`src/rtl/rv64g_l1_pkg.sv`:
```
// rv64g_l1_pkg: shared types and constants for the L1 miss-allocation path.
//   state_e     - allocation FSM state (3-bit encoding)
//   NUM_WAYS    - associativity of the L1 (8)
//   WAY_W       - way index width (3)
//   clog2       - ceiling log2 for elaboration-time widths
//   beat_cnt_w  - grant beat counter width, never narrower than 1 bit
package rv64g_l1_pkg;

    localparam int NUM_WAYS = 8;
    localparam int WAY_W    = 3;

    typedef enum logic [2:0] {
        S_IDLE,
        S_LOOKUP,
        S_WB_REQ,
        S_WB_WAIT,
        S_ACQ_REQ,
        S_GNT,
        S_INSTALL,
        S_RESP
    } state_e;

    function automatic int clog2(input int n);
        int r;
        r = 0;
        for (int i = 0; i < 32; i++)
            if ((1 << r) < n) r++;
        return r;
    endfunction

    // A single-beat line still needs a 1-bit counter to keep the logic legal.
    function automatic int beat_cnt_w(input int beats);
        return (clog2(beats) < 1) ? 1 : clog2(beats);
    endfunction

endpackage

```
`src/rtl/rv64g_l1_alloc_ctrl.sv`:
```
// rv64g_l1_alloc_ctrl: miss-allocation sequencer for the 8-way L1, upstream of the PLRU.
//   Accepts one miss at a time, looks up the PLRU victim, writes it back when dirty,
//   acquires the new line over a multi-beat grant, installs it and touches the PLRU.
//   Hit-path PLRU touches are forwarded whenever the FSM does not own the PLRU port.
// Ports:
//   clk_i, rst_i                       clock, synchronous active-high reset
//   miss_valid_i/miss_ready_o          miss handshake (ready only in IDLE)
//   miss_set_i, miss_tag_i             miss address
//   hit_valid_i, hit_set_i, hit_way_i  hit-path PLRU touch; hit_stall_o when dropped
//   plru_set_o, plru_access_o, plru_way_o  PLRU / tag-array port
//   plru_victim_i, dirty_i             victim and dirty mask for plru_set_o
//   wb_*                               victim writeback request and completion
//   acq_*, gnt_valid_i                 line acquire request and grant beats
//   inst_*                             one-cycle install strobe and target
//   done_o                             one-cycle miss-complete pulse
//   err_o                              sticky watchdog timeout
// Build option: RV64G_L1_ALLOC_TIMEOUT_EN enables a 1023-cycle watchdog on WB_WAIT and GNT;
//   without it err_o is tied low and the waits are unbounded.
module rv64g_l1_alloc_ctrl
    import rv64g_l1_pkg::*;
#(
    parameter int SETS    = 32,
    parameter int INDEX_W = 5,
    parameter int TAG_W   = 20,
    parameter int BEATS   = 4
) (
    input  logic               clk_i,
    input  logic               rst_i,
    input  logic               miss_valid_i,
    output logic               miss_ready_o,
    input  logic [INDEX_W-1:0] miss_set_i,
    input  logic [TAG_W-1:0]   miss_tag_i,
    input  logic               hit_valid_i,
    input  logic [INDEX_W-1:0] hit_set_i,
    input  logic [2:0]         hit_way_i,
    output logic               hit_stall_o,
    output logic [INDEX_W-1:0] plru_set_o,
    output logic               plru_access_o,
    output logic [2:0]         plru_way_o,
    input  logic [2:0]         plru_victim_i,
    input  logic [7:0]         dirty_i,
    output logic               wb_valid_o,
    input  logic               wb_ready_i,
    output logic [INDEX_W-1:0] wb_set_o,
    output logic [2:0]         wb_way_o,
    input  logic               wb_done_i,
    output logic               acq_valid_o,
    input  logic               acq_ready_i,
    output logic [INDEX_W-1:0] acq_set_o,
    output logic [TAG_W-1:0]   acq_tag_o,
    input  logic               gnt_valid_i,
    output logic               inst_valid_o,
    output logic [INDEX_W-1:0] inst_set_o,
    output logic [2:0]         inst_way_o,
    output logic [TAG_W-1:0]   inst_tag_o,
    output logic               done_o,
    output logic               err_o
);

    localparam int CNT_W = beat_cnt_w(BEATS);

    if (SETS > (1 << INDEX_W) || BEATS < 1 || (BEATS & (BEATS - 1)) != 0) begin : g_param_chk
        $error("rv64g_l1_alloc_ctrl: SETS must fit INDEX_W and BEATS must be a power of 2");
    end

    state_e             state_q, state_d;
    logic [INDEX_W-1:0] set_q;
    logic [TAG_W-1:0]   tag_q;
    logic [WAY_W-1:0]   vway_q;
    logic [CNT_W-1:0]   cnt_q;
    logic               last_beat;
    logic               own;
    logic               timeout;

    assign last_beat = gnt_valid_i && (cnt_q == CNT_W'(BEATS - 1));

`ifdef RV64G_L1_ALLOC_TIMEOUT_EN
    logic [9:0] wdog_q;
    logic       err_q;

    assign timeout = (wdog_q == 10'd1023);
    assign err_o   = err_q;

    // Any progress (state change or grant beat) restarts the watchdog.
    always_ff @(posedge clk_i) begin
        if (rst_i) begin
            wdog_q <= '0;
            err_q  <= 1'b0;
        end else begin
            if (timeout) err_q <= 1'b1;
            wdog_q <= (state_d != state_q || (state_q == S_GNT && gnt_valid_i) ||
                       !(state_q inside {S_WB_WAIT, S_GNT})) ? '0 : wdog_q + 10'd1;
        end
    end
`else
    assign timeout = 1'b0;
    assign err_o   = 1'b0;
`endif

    always_comb begin
        state_d = state_q;
        case (state_q)
            S_IDLE:    if (miss_valid_i) state_d = S_LOOKUP;
            S_LOOKUP:  state_d = dirty_i[plru_victim_i] ? S_WB_REQ : S_ACQ_REQ;
            S_WB_REQ:  if (wb_ready_i) state_d = S_WB_WAIT;
            S_WB_WAIT: if (wb_done_i) state_d = S_ACQ_REQ;
            S_ACQ_REQ: if (acq_ready_i) state_d = S_GNT;
            S_GNT:     if (last_beat) state_d = S_INSTALL;
            S_INSTALL: state_d = S_RESP;
            S_RESP:    state_d = S_IDLE;
            default:   state_d = S_IDLE;
        endcase
        if (timeout) state_d = S_IDLE;
    end

    always_ff @(posedge clk_i) begin
        if (rst_i) begin
            state_q <= S_IDLE;
            set_q   <= '0;
            tag_q   <= '0;
            vway_q  <= '0;
            cnt_q   <= '0;
        end else begin
            state_q <= state_d;
            if (state_q == S_IDLE && miss_valid_i) begin
                set_q <= miss_set_i;
                tag_q <= miss_tag_i;
            end
            if (state_q == S_LOOKUP) vway_q <= plru_victim_i;
            if (state_q != S_GNT) cnt_q <= '0;
            else if (gnt_valid_i) cnt_q <= last_beat ? '0 : cnt_q + 1'b1;
        end
    end

    // LOOKUP and INSTALL own the PLRU port; any hit touch then is dropped and must retry.
    assign own           = (state_q == S_LOOKUP) || (state_q == S_INSTALL);
    assign hit_stall_o   = own && hit_valid_i;
    assign plru_set_o    = own ? set_q : hit_set_i;
    assign plru_way_o    = own ? vway_q : hit_way_i;
    assign plru_access_o = (state_q == S_INSTALL) || (!own && hit_valid_i);

    assign miss_ready_o  = (state_q == S_IDLE);
    assign wb_valid_o    = (state_q == S_WB_REQ);
    assign acq_valid_o   = (state_q == S_ACQ_REQ);
    assign inst_valid_o  = (state_q == S_INSTALL);
    assign done_o        = (state_q == S_RESP);

    assign wb_set_o      = set_q;
    assign wb_way_o      = vway_q;
    assign acq_set_o     = set_q;
    assign acq_tag_o     = tag_q;
    assign inst_set_o    = set_q;
    assign inst_way_o    = vway_q;
    assign inst_tag_o    = tag_q;

endmodule

```
`config.mk`:
```
export PLATFORM = asap7
export DESIGN_NAME = rv64g_l1_alloc_ctrl
export DESIGN_NICKNAME = d
export VERILOG_FILES = /design/src/rtl/rv64g_l1_pkg.sv /design/src/rtl/rv64g_l1_alloc_ctrl.sv
export SDC_FILE = /design/constraint.sdc
export NUM_CORES = 1
export LEC_CHECK = 0
export ABC_AREA = 0
export BUFFER_PORTS_ARGS = -buffer_cell BUFx2_ASAP7_75t_R
export CORE_UTILIZATION = 51
export CORNER = WC
export DETAILED_ROUTE_END_ITERATION = 10
export GPL_ROUTABILITY_DRIVEN = 0
export HOLD_SLACK_MARGIN = 5.0
export PLACE_DENSITY = 0.88
export SLEW_MARGIN = 20
export SYNTH_ARGS = -nofsm -noshare
export SYNTH_HDL_FRONTEND = slang
export SYNTH_SLANG_ARGS = --single-unit
```
`constraint.sdc`:
```
# times in ps, capacitances in fF
create_clock -name clk_i -period 1200 [get_ports clk_i]
set_input_delay 360 -clock clk_i [delete_from_list [all_inputs] [get_ports clk_i]]
set_output_delay 360 -clock clk_i [all_outputs]
set_load 2 [all_outputs]
```
# --- Yosys cells after proc, flatten, opt, wreduce, memory -nomap -nowiden ---
# Index checks and enable logic that the tools add are counted.
classes:
  addsub: 1
  n_lt_le_gt_ge: 1
  eq_ne: 14
  muxes: 12
  reduce_logical: 10
ops:
  columns: ["operator", "n"]
  rows:
  - ["$pmux W3 S8", 1]
  - ["$mux W3", 7]
  - ["$eq A3 B3 Y1 const B", 4]
  - ["$eq A3 B2 Y1 const B", 2]
  - ["$ne A2 B2 Y1 const B", 3]
  - ["$mux W5", 1]
  - ["$reduce_and A5 Y1", 1]
  - ["$logic_and A1 B1 Y1", 4]
  - ["$lt A3 B4 Y1 const B", 1]
  - ["$ne A2 B1 Y1 const B", 2]
  - ["$bmux W1 S3", 1]
  - ["$eq A3 B1 Y1 const B", 1]
  - ["$logic_not A3 Y1", 1]
  - ["$ne A3 B3 Y1 const B", 1]
  - ["$add A2 B1 Y2 const B", 1]
  - ["$eq A2 B2 Y1 const B", 1]
  - ["$logic_or A1 B1 Y1", 2]
  - ["$mux W2", 1]
  - ["$reduce_or A2 Y1", 1]
  - ["$logic_not A1 Y1", 1]
  - ["$mux W1", 1]
word_totals:
  ff_bits: 33
  word_cells: 43

# --- Longest topological paths before layout ---
# Gate-level depths: netlist of the first run.
depth:
  ltp_word: 5
  mapped_depth: 8
  depth_no_buf: 5

# --- Worst setup path after synthesis of the first run ---
# No wires, ideal clock.
synth_timing:
  path_type: "input-to-output"
  startpoint: "input port hit_way_i[1]"
  endpoint: "output port plru_way_o[1]"
  arrival_time_ps: 397.3
  required_ps: 840.0
  slack_ps: 442.7
  stages: 1
  path_buffers: 0
  cell_sequence: "AO21x2"
synth_between:
  elab_chain_len: 1
synth_rtl:
  columns: ["element", "line_no", "rtl"]
  rows:
  - ["start, declared", "rv64g_l1_alloc_ctrl.sv:35", "input logic [2:0] hit_way_i,"]
  - ["$mux W3", "rv64g_l1_alloc_ctrl.sv:139", "assign plru_way_o = own ? vway_q : hit_way_i;"]
  - ["end, declared", "rv64g_l1_alloc_ctrl.sv:39", "output logic [2:0] plru_way_o,"]
# Every way passes these cells.

# --- Worst setup path in the final report of the first run ---
layout_timing:
  startpoint: "register state_q[1]"
  endpoint: "output port plru_set_o[4]"
layout_between:
  elab_chain_len: 3
  word_cells_on_any_way: 4
layout_rtl:
  columns: ["element", "line_no", "rtl"]
  rows:
  - ["start, declared", "rv64g_l1_alloc_ctrl.sv:66", "state_e state_q, state_d;"]
  - ["start signal, assigned", "rv64g_l1_alloc_ctrl.sv:124", "state_q <= state_d;"]
  - ["$eq A3 B1 Y1 or $eq A3 B3 Y1 (tied branches)", "rv64g_l1_alloc_ctrl.sv:136", "assign own = (state_q == S_LOOKUP) || (state_q == S_INSTALL);"]
  - ["$logic_or A1 B1 Y1 *", "rv64g_l1_alloc_ctrl.sv:136", null]
  - ["$mux W5 *", "rv64g_l1_alloc_ctrl.sv:138", "assign plru_set_o = own ? set_q : hit_set_i;"]
  - ["end, declared", "rv64g_l1_alloc_ctrl.sv:37", "output logic [INDEX_W-1:0] plru_set_o,"]
# Every way passes the cells marked *; elsewhere a longest branch is shown, timed or not.

==> flow_summary.json, run 1 <==
{
  "synth_top_area_share_pct": 30.9,
  "netlist_instances": 262,
  "first_global_vias": 2229,
  "synth_simple_gate_area_share_pct": 10.5,
  "syn_avg_cell_area_um2": 0.119,
  "hold_class": "register to register",
  "seq_area_frac_synth_pct": 30.9,
  "top_layer": "M5",
  "synthXorXnorAreaFrac_pct": 0.516,
  "synthArstFlopShare_pct": 0,
  "grt_pass1_wl_um": 1020,
  "cts_tree": "built",
  "fin_nets": 371,
  "grt_start_max_net_pins": 31,
  "numCtsBuffers": 5,
  "wl_m4_um": 88,
  "synthFlopType": "DFFHQNx1",
  "synth_common_cells": "49 x BUFx2, 35 x AO21x1, 35 x INVx1, 33 x DFFHQNx1, 32 x OA211x2",
  "coreArea_um2": 58.8,
  "firstDrtPassIters": 3,
  "cts.reportedPaths.clkPinSlew_ps": 50,
  "yosys.area.top_type": "DFFHQNx1",
  "start_kind": "register",
  "ant_nets": 0,
  "synth_compound_area_share_pct": 26.6,
  "utilization_pct": 59.3,
  "powerDensity_mw_per_mm2": 3310,
  "drive_above_1_share_pct": 57.5,
  "path_max_fanout": 17,
  "synth_cell_type_count": 29,
  "critical_path_class": "register to primary output",
  "h-tree-depth": 2,
  "period_needed_ps": 841,
  "hpwlAfterDp_um": 495,
  "cts.hold.buffers_added": 0,
  "finalMaxSlewViolations": 0,
  "io_buffer_count": 127,
  "ys_top_cells_by_area": "DFFHQNx1 31%, BUFx6f 12%, OA211x2 12%",
  "num_rows": 28,
  "cts_sinks": 33,
  "max_freq_mhz": 1190,
  "clk_path_buf_depth": 2,
  "finalHoldViolations": 0,
  "cp.required_ps": 840,
  "grt_usage_pct": 8.09,
  "ys_ff_latch": 33,
  "gr-total-overflow": 0,
  "fp.dieW_um": 9.81,
  "initial_core_util_pct": 52.9,
  "drc": 0,
  "maxCapViolCount": 0,
  "period_share_pct": 70.1,
  "clock_latency_ps": 75,
  "yosysMostFrequentCell": "BUFx2",
  "synth_fa_ha_area_share_pct": 0,
  "fp.dieArea_um2": 96.2,
  "irDropWorstVdd_mv": 0.828,
  "cts.repair.resized": 0,
  "m2Wirelength_um": 231,
  "area_delta_synth_final_pct": 12.1,
  "cp_data_arrival_time_ps": 481,
  "yosysWarningCount": 1,
  "status": "completed",
  "setup_viol": 0,
  "dr_wl_m3_um": 265,
  "hold_ws_ps": 113,
  "worstSetupEndpointType": "primary output",
  "relSlewSlack_pct": 50.1,
  "wl_um": 638,
  "worst_pin_slew_ps": 160,
  "setup_tns_ps": 0,
  "rsz0062_at_grt": "false",
  "cts_setup_buffers": 0,
  "antenna_cells": 0,
  "clock_skew_ps": 6.45,
  "drtIter0Drc": 55,
  "synth_comb_area_leader": "buffers and inverters",
  "leakagePower_nw": 436,
  "vias": 2327,
  "synth.net_count": 314,
  "wl_per_cell_um": 1.70,
  "clockRootBuffer": "BUFx2",
  "synth.cell_area_um2": 31.1,
  "ioPinCount": 129,
  "die_h_um": 9.81,
  "vias_per_cell": 6.19
}
[path summary, 6_finish.rpt]
path / from / endpoint / slack, ps / cells past startpoint
setup / recovery: state_q[1] / plru_set_o[4] / 359 / 6
hold / removal: cnt_q[1] / cnt_q[1] / 113 / 2
setup reg to reg: state_q[1] / acq_tag_o[10] / 730 / 4
hold reg to reg: cnt_q[1] / cnt_q[1] / 113 / 2
[state kept, by name (all words and copies together) (netlist names)]
| register | cells |
|---|---|
| state_q | 3 |
| cnt_q | 2 |
| inst_way_o | 3 |
| acq_set_o | 5 |
| acq_tag_o | 20 |
[through the flow]
step / instances / cell area (um^2) / setup WS [ps] / power [mW]
floorplan: 262 / 31.1 / 443 / 0.102
global placement: 368 / 34.1 / 381 / 0.0992
detailed placement: 368 / 34.1 / 380 / 0.100
CTS: 376 / 34.8 / 357 / 0.116
global route: 376 / 34.9 / 333 / 0.120
finish: 376 / 34.9 / 359 / 0.115
[kinds of logic (layout without fill, tap and decap cells)]
kind of cell	Yosys count	count (layout)
buffers and inverters	115	173
other	1	1
flip-flops	33	33
AO/OA/AOI/OAI	77	77
XOR/XNOR	1	1
AND/OR/NAND/NOR	35	35
[cell usage in the layout, fill, tap and decap left out]
cell      instances
NAND2x2           1
INVx1            34
AO221x1           1
NAND2x1           4
AOI21x1           1
BUFx2           133
AND3x1            6
OA211x2          32
TIELOx1           1
INVx2             1
INVx5             1
AND2x2            5
OAI21x1           2
AO211x2           1
AO21x2            1
INVx4             2
XOR2x2            1
DFFHQNx1         33
OA21x2            1
AND5x1            1
BUFx10            1
OR4x1             1
AO21x1           35
OR3x1             3
NOR2x1           11
AOI221x1          1
NOR2x2            2
OR2x2             1
BUFx4f            1
AOI211x1          2
[report_power, final]
group          total [mW]  switching, mW  internal [mW]
Sequential         0.0394        0.00386         0.0354
Clock              0.0167        0.00905        0.00769
Combinational      0.0591         0.0306         0.0282
[layout make-up]
class                   instances  area (um^2)
multi-input cells             113         11.7
well taps                      56         1.63
inverters                      37         1.72
clock buffers                   7        0.685
clock inverters                 1        0.102
flip-flops and latches         33         9.62
repair buffers                128         9.33
fillers                       309         23.9
tie cells                       1       0.0437
[per-layer routing]
layer / global-route usage, % / vias up
M7: 0 / -
M5: 4.32 / 0
M4: 4.52 / 63
M2: 17.4 / 1137
M1: - / 912
M3: 13.8 / 215
M6: 0 / 0
[worst max-delay path, stage by stage, from the launching register on]
cell and delay (ps):
DFFHQNx1 148, INVx4 34, AND3x1 45, NOR2x2 67
NOR2x1 34, AO21x1 38, BUFx2 35
Power figures use the tool's default switching activity.
==> run 2, diff against run 1 <==
--- a/config.mk
+++ b/config.mk
@@ -7,12 +7,12 @@
 export LEC_CHECK = 0
 export ABC_AREA = 0
 export BUFFER_PORTS_ARGS = -buffer_cell BUFx2_ASAP7_75t_R
-export CORE_UTILIZATION = 51
+export CORE_UTILIZATION = 43
 export CORNER = WC
 export DETAILED_ROUTE_END_ITERATION = 10
 export GPL_ROUTABILITY_DRIVEN = 0
 export HOLD_SLACK_MARGIN = 5.0
-export PLACE_DENSITY = 0.88
+export PLACE_DENSITY = 0.79
 export SLEW_MARGIN = 20
 export SYNTH_ARGS = -nofsm -noshare
 export SYNTH_HDL_FRONTEND = slang
==> constraint.sdc (replaced) <==
# times in ps, capacitances in fF
create_clock -name clk_i -period 720 [get_ports clk_i]
set_input_delay 216 -clock clk_i [delete_from_list [all_inputs] [get_ports clk_i]]
set_output_delay 216 -clock clk_i [all_outputs]
set_load 2 [all_outputs]
==> flow_summary.json, run 2 (same netlist as run 1, synthesis figures left out) <==
{
  "cts.reportedPaths.clkPinSlew_ps": 44,
  "start_kind": "register",
  "initial_core_util_pct": 43.8,
  "internal_power_mw": 0.115,
  "rsz0062_at_grt": "false",
  "drive_above_1_share_pct": 57.3,
  "wl_um": 669,
  "vias_per_cell": 5.98,
  "share_comb_of_total_power_pct": 53.0,
  "drc": 0,
  "drtIter0Drc": 39,
  "layout_common_cells": "134 x BUFx2, 35 x INVx1, 35 x AO21x1",
  "fp.dieW_um": 10.5,
  "cts.repair.resized": 0,
  "numCtsBuffers": 5,
  "finalMaxSlewViolations": 0,
  "fp.dieArea_um2": 110,
  "gr-total-overflow": 0,
  "r2r_start": "state_q[1]",
  "crit_path_start": "state_q[1]",
  "die_h_um": 10.5,
  "p_total_mw": 0.186,
  "clock_latency_ps": 74,
  "ant_nets": 0,
  "final_common_cell": "BUFx2",
  "power_frac_seq_pct": 35.2,
  "io_buffer_count": 127,
  "critical_path_class": "register to primary output",
  "path_max_fanout": 17,
  "fillers": 416,
  "p_sw_share_pct": 38.2,
  "h-tree-depth": 2,
  "power_frac_clock_pct": 11.9,
  "grt_start_max_net_pins": 28,
  "setup_tns_ps": 0,
  "dp_slack_ps": 118,
  "grt_pass1_wl_um": 1050,
  "crit_chain": "INVx4 > AND3x1 > NOR2x2 > NOR2x1 > AO21x1 > BUFx2",
  "grt_usage_pct": 7.41,
  "period_needed_ps": 692,
  "max_freq_mhz": 1440,
  "hpwlAfterDp_um": 539,
  "irDropWorstVdd_mv": 0.831,
  "wl_per_cell_um": 1.75,
  "worst_pin_slew_ps": 159,
  "relSlewSlack_pct": 50.3,
  "largest_reg_flops": 20,
  "crit_path_max_incr_delay_ps": 144,
  "firstDrtPassIters": 4,
  "cts_setup_buffers": 0,
  "worstSetupEndpointType": "primary output",
  "ioPinCount": 129,
  "hp-start": "cnt_q[1]",
  "slowest_stage": "DFFHQNx1",
  "setup_slack_ps": 27.8,
  "multi_input_area_um2": 11.7,
  "area_delta_synth_final_pct": 12.6,
  "fin_nets": 373,
  "leakagePower_nw": 435,
  "status": "completed",
  "clk_path_buf_depth": 2,
  "first_global_vias": 2322,
  "num_rows": 31,
  "vias": 2292,
  "antenna_cells": 0,
  "placed_area_um2": 34.5,
  "hold_class": "register to register",
  "setup_viol": 0,
  "maxCapViolCount": 0,
  "cp.required_ps": 504,
  "finalHoldViolations": 0,
  "powerDensity_mw_per_mm2": 5320,
  "coreArea_um2": 71.0,
  "clockRootBuffer": "BUFx2",
  "cts_sinks": 33,
  "regArea_um2": 9.62,
  "cts.hold.buffers_added": 0,
  "switchingPower_mw": 0.0712,
  "clock_skew_ps": 5.43,
  "period_share_pct": 96.1,
  "fin_area_um2": 35.0,
  "cts_tree": "built",
  "cp_data_arrival_time_ps": 476
}
run 2: changes by cell type in the layout (fill, tap and decap cells not counted), sizes merged:
cell,change
BUF,+2
INV,-1
run 2: metal layers:
| metal | global-route usage [%] | wire [um] | vias up |
|---|---|---|---|
| M1 | - | - | 915 |
| M2 | 14.5 | 238 | 1133 |
| M3 | 13.9 | 296 | 173 |
| M4 | 4.34 | 82 | 71 |
| M5 | 3.86 | 52 | 0 |
| M6 | 0 | 0 | 0 |
| M7 | 0 | 0 | - |
run 2: critical path: cells and delay by family (launching register included):
kind	cells	cell delay [ps]
buf+inv	2	67
compound gates	1	37
flops	1	144
simple gates	3	147
run 2: final timing paths:
path | endpoint | slack [ps] | depth (start not counted)
max reg2reg | acq_tag_o[11] | 238 | 4
max | plru_set_o[4] | 28 | 6
min | cnt_q[1] | 110 | 2
min reg2reg | cnt_q[1] | 110 | 2
run 2: through the flow:
| step | utilization (%) | hold slack, ps | instances |
|---|---|---|---|
| after global routing | 49.4 | 116 | 383 |
| final | 49.4 | 110 | 383 |
| after CTS | 49.4 | 111 | 383 |
| after detailed placement | 48.6 | 111 | 376 |
| after floorplan | - | 107 | 262 |
| after global placement | 48.2 | 111 | 374 |
run 2: layout make-up:
type | instances | share of cell area (%)
Tap cell | 62 | 5.16
Inverter | 37 | 4.87
Multi-Input combinational cell | 113 | 33.5
Sequential cell | 33 | 27.5
Timing Repair Buffer | 130 | 27.3
Tie cell | 1 | 0.125
Clock buffer | 7 | 1.58
run 2: power by group through the flow:
stage,Sequential (mW),Clock [mW],Combinational [mW]
after floorplan,0.0655,0,0.104
after global placement,0.0675,0,0.0987
after detailed placement,0.0675,0,0.0997
after CTS,0.0656,0.0224,0.100
after global routing,0.0662,0.0238,0.104
final,0.0656,0.0221,0.0988
